[config.mk]
export PLATFORM = asap7
export DESIGN_NAME = issue_hazard_scoreboard
export DESIGN_NICKNAME = d
export VERILOG_FILES = /design/src/rtl/issue_hazard_scoreboard.sv
export SDC_FILE = /design/constraint.sdc
export NUM_CORES = 1
export LEC_CHECK = 0
export BUFFER_PORTS_ARGS = -buffer_cell BUFx3_ASAP7_75t_R
export CAP_MARGIN = 15
export CORE_ASPECT_RATIO = 1.4
export CORE_MARGIN = 0.75
export CORE_UTILIZATION = 35
export CORNER = TC
export CTS_BUF_LIST = BUFx2_ASAP7_75t_R
export CTS_CLUSTER_SIZE = 28
export DETAILED_ROUTE_END_ITERATION = 8
export MAX_ROUTING_LAYER = M5
export PLACE_DENSITY = 0.67
export SLEW_MARGIN = 20
export SYNTH_ARGS = -nofsm -noshare
export SYNTH_HDL_FRONTEND = slang
export SYNTH_SLANG_ARGS = --single-unit
[constraint.sdc]
# times in ps, capacitances in fF
create_clock -name clk -period 394 [get_ports clk]
set_clock_uncertainty 10 [all_clocks]
set_input_delay 59.1 -clock clk [delete_from_list [all_inputs] [get_ports clk]]
set_output_delay 59.1 -clock clk [all_outputs]
set_load 1 [all_outputs]
[src/rtl/issue_hazard_scoreboard.sv]
// Issue-stage hazard scoreboard: per-register countdowns of in-flight long-latency writes,
// stalling IF/ID until every source operand can be forwarded.
module issue_hazard_scoreboard #(
   parameter int LOAD_LAT = 1,
   parameter int MUL_LAT  = 3,
   parameter int CNT_W    = 2,
   parameter int ZERO_REG = 31
) (
   input  logic        clk,
   input  logic        reset_n,
   input  logic        IDValid,
   input  logic        Flush,
   input  logic [4:0]  IFID_rn,
   input  logic [4:0]  IFID_rm,
   input  logic [4:0]  IFID_rd,
   input  logic        UsesRn,
   input  logic        UsesRm,
   input  logic        RegWrite,
   input  logic        MemRead,
   input  logic        MulOp,
   output logic        Stall,
   output logic        PCWrite,
   output logic        IFIDWrite,
   output logic        BubbleSel,
   output logic [31:0] Busy,
   output logic [15:0] StallCount
);

   localparam logic [4:0] ZR = 5'(ZERO_REG);

   logic [CNT_W-1:0] cnt [32];
   logic [CNT_W-1:0] new_lat;
   logic             haz_rn;
   logic             haz_rm;
   logic             haz_waw;
   logic             issue;
   logic             issue_wr;

   always_comb begin
      new_lat = '0;
      if (MemRead)
         new_lat = CNT_W'(LOAD_LAT);
      else if (MulOp)
         new_lat = CNT_W'(MUL_LAT);
   end

   assign haz_rn  = UsesRn && (IFID_rn != ZR) && (cnt[IFID_rn] != '0);
   assign haz_rm  = UsesRm && (IFID_rm != ZR) && (cnt[IFID_rm] != '0);
   // A later writer may not finish before an older long-latency write to the same rd.
   assign haz_waw = RegWrite && (IFID_rd != ZR) && (cnt[IFID_rd] > new_lat);

   assign Stall     = IDValid && !Flush && (haz_rn || haz_rm || haz_waw);
   assign PCWrite   = !Stall;
   assign IFIDWrite = !Stall;
   assign BubbleSel = Stall;

   assign issue    = IDValid && !Flush && !Stall;
   assign issue_wr = issue && RegWrite && (IFID_rd != ZR) && (new_lat != '0);

   always_ff @(posedge clk or negedge reset_n) begin
      if (!reset_n) begin
         for (int r = 0; r < 32; r++)
            cnt[r] <= '0;
      end else begin
         for (int r = 0; r < 32; r++) begin
            if (issue_wr && (IFID_rd == 5'(r)))
               cnt[r] <= new_lat;
            else if (cnt[r] != '0)
               cnt[r] <= cnt[r] - CNT_W'(1);
         end
      end
   end

   always_comb begin
      Busy = '0;
      for (int r = 0; r < 32; r++)
         Busy[r] = (cnt[r] != '0) && (r != ZERO_REG);
   end

   always_ff @(posedge clk or negedge reset_n) begin
      if (!reset_n)
         StallCount <= '0;
      else if (Stall && (StallCount != 16'hFFFF))
         StallCount <= StallCount + 16'd1;
   end

endmodule

==> results of run 1 <==
[power groups by stage]
stage	combinational [uW]	sequential [uW]	clock [uW]
2_1_floorplan	111	168	0
3_3_place_gp	165	166	0
3_5_place_dp	165	166	0
4_1_cts	170	161	128
5_1_grt	204	161	135
6_report	196	160	127
[placed cells by master (no fill, tap or decap), types with 3 or more instances in the layout]
cell | netlist | layout
AO21x1 | 27 | 27
AND4x1 | 30 | 29
BUFx2 | 30 | 13
BUFx12f | 0 | 9
NOR2x1 | 12 | 12
OR2x2 | 26 | 25
BUFx6f | 6 | 14
AND2x4 | 1 | 5
AND3x1 | 38 | 37
NAND2x2 | 0 | 8
AOI22x1 | 3 | 3
NAND2x1 | 70 | 62
OA21x2 | 14 | 14
XNOR2x2 | 8 | 8
INVx1 | 91 | 89
BUFx3 | 9 | 158
TIEHIx1 | 1 | 80
NAND3x1 | 9 | 9
OAI21x1 | 14 | 14
AO32x1 | 14 | 14
AO22x1 | 9 | 8
OA211x2 | 46 | 46
OR3x1 | 24 | 24
AO31x2 | 3 | 3
OA33x2 | 4 | 4
DFFASRHQNx1 | 80 | 80
INVx3 | 0 | 3
AND2x2 | 30 | 26
AOI21x1 | 9 | 9
AOI211x1 | 26 | 26
OR4x1 | 14 | 14
XNOR2x1 | 6 | 6
[final timing paths]
path                            slack, ps        endpoint  cells past startpoint
worst max register to register        -47  StallCount[14]                     12
min in group clk                       27         cnt[40]                      3
max in group asynchronous             268         cnt[53]                      4
worst min register to register         48          cnt[4]                      1
worst min-delay path                    7         cnt[28]                      3
worst max-delay path                  -64       BubbleSel                      9
[worst reg2reg max path, stage delays in order (launching register included)]
cell and delay (ps):
DFFASRHQNx1 73, AND2x4 30, AO211x2 24, OA211x2 34, OR4x1 38, OA22x2 27
AND5x2 33, BUFx3 23, BUFx12f 21, BUFx12f 23, BUFx12f 21, OR4x1 36
XNOR2x2 30
[per-stage QoR]
| stage | cells | hold WS, ps | util | setup TNS, ps | power [uW] |
|---|---|---|---|---|---|
| after global routing | 1041 | 4.804 | 0.4495 | -2071 | 500.0 |
| after floorplan | 750 | 27.94 | - | -26.29 | 278.2 |
| after detailed placement | 1001 | 50.73 | 0.4257 | -965.2 | 331.4 |
| final | 1041 | 7.487 | 0.4495 | -1655 | 483.1 |
| after CTS | 1029 | 6.630 | 0.4371 | -748.8 | 458.4 |
| after global placement | 1001 | 49.94 | 0.4257 | -836.0 | 330.8 |
[what timing repair did]
item | in CTS | in global routing
gates cloned | 0 | 5
pin swaps | 9 | 24
endpoints found under the hold margin | 32 | 0
hold buffers | 3 | 0
setup buffers | 9 | 7
endpoints found under the setup margin | 30 | 72
resized for setup | 5 | 36
[layout make-up]
class                   instances  area, um^2
clock buffers                  10      0.7290
clock inverters                 6      0.7436
well taps                     138       4.024
repair buffers                185       18.56
tie cells                      81       3.543
fillers                      1316       136.8
multi-input cells             449       49.66
inverters                      92       4.097
flip-flops and latches         80       30.33
[logic make-up (layout without fill, tap and decap cells)]
kind of cell | count (synthesis) | after routing
xor gates and xnor gates | 14 | 14
and+or+nand+nor | 259 | 259
other | 2 | 81
AOI/OAI and AO/OA | 176 | 176
buffers and inverters | 140 | 293
DFF | 80 | 80
[sequential cells by signal, summed over array words and instances, names as in the netlist]
signal      flops
StallCount     16
cnt            64
[metal layers]
layer / wire length [um] / track usage / vias up
M1: - / - / 2721
M2: 838 / 0.2006 / 4099
M3: 1240 / 0.2024 / 420
M4: 185 / 0.02071 / 44
M5: 46 / 0.02147 / 0
M6: 0 / - / 0
M7: 0 / - / -
==> flow_metrics.tcl, run 1 <==
set metrics [dict create \
    nets 922 \
    setup_violations 74 \
    crit_path_top_delay_cell "DFFASRHQNx1" \
    postRouteWirelength_mm 2.311 \
    slowest_delay_ps 76 \
    p_leak_uw 0.09661 \
    dieArea_um2 299.9 \
    grt_pass1_wl_mm 3.487 \
    clkTransAtPathRegs_ps 44 \
    cts.path.max_buffers 2 \
    p_seq_frac 0.332 \
    p_per_area_mw_per_mm2 4325 \
    synth_compound_area_frac 0.2515 \
    slew_violations 0 \
    htree_num_levels 3 \
    yosys_register_bits 80 \
    cp_cell_sequence "NAND2x1 -> OR2x2 -> OA211x2 -> OR4x1 -> AOI22x1 -> AND5x2 -> OR2x6 -> INVx3 -> BUFx3" \
    clkLatencyLatePin_ps 73 \
    startpoint_type "flop" \
    vias 7284 \
    critical_path_buf_inv_count 2 \
    status "finished with violations" \
    coreArea_um2 248.5 \
    switching_share 0.4101 \
    fmax_mhz 2183 \
    area_growth_pct 27.82 \
    grt_pass1_vias 6743 \
    period_minus_slack_ps 458.1 \
    cts_num_sinks 80 \
    place.gp.congestion 0.6541 \
    synth.top_cells.by_area "DFFASRHQNx1, NAND2x1, OA211x2" \
    io-pin-count 76 \
    portBuffers 74 \
    synthSimpleGateAreaFrac 0.2795 \
    ir_worst_vdd_v 0.001520 \
    grt_use_total 0.1200 \
    tritoncts "done" \
    wire_per_inst_um 2.220 \
    die_h_um 20.19 \
    synth_common_cells "INVx1, DFFASRHQNx1, NAND2x1" \
    drc 0 \
    arrival_ps 389 \
    grt_max_degree 49 \
    p_switching_uw 198.1 \
    drtIter0Drc 172 \
    p_int_uw 284.8 \
    cp_max_fo 4 \
    p_comb_frac 0.405 \
    antenna_cells 0 \
    post-synth-top-area-fraction 0.3471 \
    dpl-instance-area_um2 105.8 \
    ys_types 41 \
    synthFlopType "DFFASRHQNx1" \
    die_w_um 14.85 \
    syn_area_um2 87.38 \
    finalInstanceArea_um2 111.7 \
    hpwl_mm 1.750 \
    yosysMostFrequentCell "INVx1" \
    critPathRequiredTime_ps 325 \
    fin_ws_ps -64.13 \
    crit_type "reg2out" \
    p_clk_frac 0.263 \
    crit_start "cnt[41]" \
    postSynthAreaPerCell_um2 0.1302 \
    fin_crit_sh 1.163 \
    synth_async_sr_flop_share 1.000 \
    drive_gt1_frac 0.3920 \
    pre_cts_ws_ps -24.77 \
    cts-root-buf "BUFx2" \
    num_rows 69 \
    failed_checks "setup timing" \
    max-slew-margin-rel 0.5991 \
    viasPerCell 6.997 \
    initial_core_util 0.3516 \
    hold_path_class "in2async" \
    ant_nets 0 \
    cts_made_buffers 9 \
    critPathCaptureType "output port" \
    ys_seq_area_frac 0.3471 \
    yosys_warnings 1 \
    syn_inst 671 \
    first_pass_iters 4 \
    finalHoldViolCount 0 \
    synth_fa_ha_area_frac 0 \
    rr_startpoint "cnt[46]" \
    synth_comb_area_leader "simple AND/OR/NAND/NOR gates" \
    synth_top_area_cell "DFFASRHQNx1" \
    overflow 0 \
    maxCapViolCount 0 \
    worst_pin_slew_ps 128.3 \
    cp_top_family "simple AND/OR/NAND/NOR gates" \
    rsz0062_at_grt "true" \
    synth_xor_area_frac 0.02670 \
]
No activity file was read; power rests on OpenSTA's default activity.
==> inputs of run 2 (changes only) <==
- RECOVER_POWER: unset -> 50
==> flow_metrics.tcl, run 2 (same netlist as run 1, synthesis figures left out) <==
set metrics [dict create \
    wire_per_inst_um 2.212 \
    grt_max_degree 49 \
    htree_num_levels 3 \
    cp_max_fo 4 \
    cts_made_buffers 9 \
    wl_m4_um 189 \
    hold_path_class "in2async" \
    critical_path_buf_inv_count 2 \
    slowest_delay_ps 91 \
    critPathRequiredTime_ps 325 \
    initial_core_util 0.3516 \
    finalInstanceArea_um2 111.6 \
    cts.path.max_buffers 2 \
    ir_worst_vdd_v 0.001521 \
    dieArea_um2 299.9 \
    crit_type "reg2out" \
    drc 0 \
    whs_ps 17.85 \
    setup_violations 74 \
    fmax_mhz 2180 \
    cts_num_sinks 80 \
    overflow 0 \
    die_w_um 14.85 \
    crit_path_top_delay_cell "DFFASRHQNx1" \
    drive_gt1_frac 0.3920 \
    n_fill_cell 1319 \
    vias 7266 \
    fin_ws_ps -64.78 \
    viasPerCell 6.980 \
    fin_cells 1041 \
    finalHoldViolCount 0 \
    drtIter0Drc 205 \
    nets 922 \
    fin_crit_sh 1.164 \
    cp_top_family "simple AND/OR/NAND/NOR gates" \
    cp_cell_sequence "NAND2x1 -> OA211x2 -> OA33x2 -> NAND2x1 -> AO31x2 -> AND5x2 -> OR2x6 -> INVx3 -> BUFx3" \
    crit_start "cnt[19]" \
    coreArea_um2 248.5 \
    grt_pass1_vias 6743 \
    num_rows 69 \
    maxCapViolCount 0 \
    first_pass_iters 4 \
    failed_checks "setup timing" \
    tritoncts "done" \
    antenna_cells 0 \
    status "finished with violations" \
    top_layer "M5" \
    grt_use_total 0.1200 \
    reg_top3 "cnt: 64 flops, StallCount: 16 flops" \
    place.gp.congestion 0.6541 \
    rr_startpoint "cnt[46]" \
    regMostFlops "cnt" \
    clkTransAtPathRegs_ps 48 \
    p_per_area_mw_per_mm2 4324 \
    dpl-instance-area_um2 105.8 \
    p_leak_uw 0.09644 \
    critPathCaptureType "output port" \
    slew_violations 0 \
    hpwl_mm 1.750 \
    postRouteWirelength_mm 2.303 \
    wl_m3_mm 1.229 \
    cpMostUsedCell "NAND2x1" \
    grt_pass1_wl_mm 3.487 \
    max-slew-margin-rel 0.2524 \
    io-pin-count 76 \
    portBuffers 74 \
    m2_length_um 837 \
    placedCellCount 1001 \
    area_growth_pct 27.72 \
    final_common_cell "BUFx3" \
    ant_nets 0 \
    final_cell_mix "BUFx3, INVx1, DFFASRHQNx1, TIEHIx1, NAND2x1" \
    clkLatencyLatePin_ps 73 \
    cts-root-buf "BUFx2" \
    worst_pin_slew_ps 239.2 \
    arrival_ps 390 \
    startpoint_type "flop" \
    period_minus_slack_ps 458.8 \
    fin_tns_setup_ps -1691 \
    die_h_um 20.19 \
    largest_reg_flops 64 \
    rsz0062_at_grt "true" \
]
## run 2: cell count changes in the layout (fill, tap and decap cells not counted)
cell / previous run / this run
BUFx2: 13 / 15
BUFx3: 158 / 157
BUFx6f: 14 / 13
## run 2: worst paths after layout
check | endpoint | slack (ps) | cells past startpoint
worst max-delay path | BubbleSel | -65 | 9
worst min-delay path | cnt[28] | 18 | 3
worst max register to register | StallCount[14] | -47 | 12
worst min register to register | cnt[4] | 48 | 1
max in group asynchronous | cnt[32] | 198 | 4
min in group clk | cnt[40] | 27 | 3
## run 2: worst reg2reg max path, stage by stage (launching register included)
cell and delay [ps]:
DFFASRHQNx1 73, AND2x4 30, AO211x2 24, OA211x2 34, OR4x1 38, OA22x2 27, AND5x2 33, BUFx3 23
BUFx12f 21, BUFx12f 24, BUFx12f 21, OR4x1 35, XNOR2x2 30
## run 2: repair_timing
item,in CTS,in global routing
gates resized for setup,5,36
setup buffers,9,7
setup endpoints to repair,30,72
hold buffers,3,0
endpoints found under the hold margin,32,0
pin swaps,9,24
gates cloned,0,5
## run 2: final cells by class
class	count	area [um^2]	share of cell area
Tie cell	81	3.543	0.03175
Timing Repair Buffer	185	18.47	0.1655
Sequential cell	80	30.33	0.2718
Multi-Input combinational cell	449	49.66	0.4450
Tap cell	138	4.024	0.03606
Clock inverter	6	0.7436	0.006663
Inverter	92	4.097	0.03671
Clock buffer	10	0.7290	0.006533
## run 2: metal layers
layer  GRT usage  vias up
M2        0.2006     4068
M3        0.2024      436
M6             -        0
M5       0.02147        0
M4       0.02071       42
M7             -        -
M1             -     2720
## run 2: metrics by stage
stage               setup WS [ps]  total power, uW    util
global route               -76.87            499.7  0.4491
detailed placement         -24.77            331.4  0.4257
finish                     -64.78            482.6  0.4491
floorplan                  -16.44            278.2       -
CTS                        -64.21            458.4  0.4371
global placement           -21.80            330.8  0.4257
## run 2: where the power goes
| group | internal (uW) | leakage [uW] | total [uW] | switching (uW) |
|---|---|---|---|---|
| clock | 33.7 | 0.00131 | 127 | 93.5 |
| combinational | 97.3 | 0.0835 | 195 | 97.7 |
| sequential | 154 | 0.0116 | 160 | 6.76 |
| total | 285 | 0.0964 | 483 | 198 |
==> inputs of run 3 (changes only) <==
- GPL_ROUTABILITY_DRIVEN: unset -> 0
- PLACE_DENSITY: 0.67 -> unset
==> flow_metrics.tcl, run 3 (same netlist as run 1, synthesis figures left out) <==
set metrics [dict create \
    regMostFlops "cnt" \
    cp_max_fo 4 \
    fin_cells 1028 \
    rrSetupSlack_ps -33 \
    clkTransAtPathRegs_ps 40 \
    die_w_um 14.85 \
    critical_path_buf_inv_count 2 \
    cts-root-buf "BUFx2" \
    io-pin-count 76 \
    rsz0062_at_grt "true" \
    cp_top_family "simple AND/OR/NAND/NOR gates" \
    grt_max_degree 45 \
    cp_cell_sequence "NAND2x1 -> OR2x2 -> OA211x2 -> OR4x1 -> AOI22x1 -> AND5x2 -> OR2x6 -> INVx3 -> BUFx3" \
    seqCellArea_um2 30.33 \
    portBuffers 74 \
    maxCapViolCount 0 \
    vias 7202 \
    first_pass_iters 4 \
    area_growth_pct 25.63 \
    p_total_uw 460.1 \
    tritoncts "done" \
    ir_worst_vdd_v 0.001503 \
    wire_per_inst_um 2.239 \
    startpoint_type "flop" \
    whs_ps 22.97 \
    drc 0 \
    fin_crit_sh 1.166 \
    slowest_delay_ps 77 \
    clkLatencyLatePin_ps 70 \
    crit_path_top_delay_cell "DFFASRHQNx1" \
    p_leak_uw 0.09378 \
    status "finished with violations" \
    final_common_cell "BUFx3" \
    slew_violations 0 \
    reg_top3 "cnt: 64 flops, StallCount: 16 flops" \
    hpwl_mm 1.760 \
    max-slew-margin-rel 0.3356 \
    dieArea_um2 299.9 \
    rr_startpoint "cnt[43]" \
    grt_pass1_vias 6538 \
    worst_pin_slew_ps 212.6 \
    finalHoldViolCount 0 \
    num_rows 69 \
    fin_ws_ps -65.37 \
    fin_tns_setup_ps -1599 \
    viasPerCell 7.006 \
    critPathCaptureType "output port" \
    fmax_mhz 2177 \
    crit_end "Stall" \
    multi_input_area_um2 49.63 \
    largest_reg_flops 64 \
    path_depth 9 \
    antenna_cells 0 \
    crit_type "reg2out" \
    setup_violations 74 \
    cts.path.max_buffers 2 \
    die_h_um 20.19 \
    n_fill_cell 1314 \
    postRouteWirelength_mm 2.302 \
    initial_core_util 0.3516 \
    ant_nets 0 \
    hold_path_class "in2reg" \
    crit_start "cnt[41]" \
    drtIter0Drc 172 \
    drive_gt1_frac 0.3730 \
    reg2reg_to "StallCount[13]" \
    cts_num_sinks 80 \
    overflow 0 \
    p_per_area_mw_per_mm2 4192 \
    coreArea_um2 248.5 \
    final_cell_mix "BUFx3, INVx1, DFFASRHQNx1, TIEHIx1, NAND2x1" \
    grt_use_total 0.1211 \
    worstRegToRegCells 11 \
    failed_checks "setup timing" \
    cts_made_buffers 9 \
    grt_pass1_wl_mm 3.487 \
    nets 911 \
    placedCellCount 999 \
    critPathRequiredTime_ps 325 \
    period_minus_slack_ps 459.4 \
    htree_num_levels 3 \
    arrival_ps 390 \
]
## run 3: changes by cell type in the layout (fill, tap and decap cells not counted), moves of 2 or more
cell	previous run	this run
AND2x2	26	19
AND2x4	5	12
BUFx12f	9	7
BUFx2	15	13
BUFx3	157	149
INVx2	2	5
INVx5	2	0
NAND2x1	62	69
NAND2x2	8	1
## run 3: how the worst min path moves through the flow
| stage | startpoint | to | slack, ps | depth (start not counted) |
|---|---|---|---|---|
| global placement | StallCount[15] | StallCount[15] | 50 | 1 |
| finish | IFID_rd[0] | cnt[40] | 23 | 3 |
| global route | IFID_rd[0] | cnt[40] | 17 | 3 |
| CTS | reset_n | cnt[50] | 9 | 2 |
| floorplan | reset_n | StallCount[0] | 28 | 0 |
| detailed placement | StallCount[15] | StallCount[15] | 50 | 1 |
## run 3: per-layer routing
metal	share of wire	routed length, um	up-vias	global-route usage
M6	0	0	0	-
M1	-	-	2696	-
M5	0.022	51	0	0.02256
M7	0	0	-	-
M3	0.54	1235	345	0.2083
M2	0.37	861	4115	0.1951
M4	0.066	153	46	0.02266
## run 3: where the power goes
part           total (uW)  internal (uW)  switching [uW]
sequential            161            154            6.81
combinational         190           94.3            95.6
clock                 110           26.8            82.7
## run 3: worst register-to-register path, stage delays in order (launching register included)
cell         delay, ps
DFFASRHQNx1         78
AND3x1              25
AO211x2             23
OA211x2             34
OR4x1               38
OA22x2              28
AND5x2              33
BUFx3               29
BUFx12f             26
BUFx12f             20
OR4x1               37
XNOR2x2             30
## run 3: layout make-up
class / count / area share
Tap cell: 138 / 0.03666
Inverter: 92 / 0.03732
Clock buffer: 9 / 0.005977
Clock inverter: 5 / 0.002922
Multi-Input combinational cell: 449 / 0.4521
Tie cell: 81 / 0.03228
Timing Repair Buffer: 174 / 0.1565
Sequential cell: 80 / 0.2763
## run 3: repair_timing
| action | CTS | global route |
|---|---|---|
| resized for setup | 42 | 0 |
| endpoints found under the hold margin | 13 | 0 |
| setup buffers | 9 | 3 |
| cloned | 3 | 0 |
| pin swaps | 19 | 8 |
| endpoints found under the setup margin | 36 | 81 |
| hold buffers | 1 | 0 |
## run 3: metrics by stage
step	setup slack, ps	cell area, um^2	util
after floorplan	-16.44	91.68	-
after global placement	-22.18	105.4	0.4241
after CTS	-64.63	109.8	0.4417
after global routing	-77.08	109.8	0.4418
final	-65.37	109.8	0.4418
after detailed placement	-24.82	105.4	0.4241
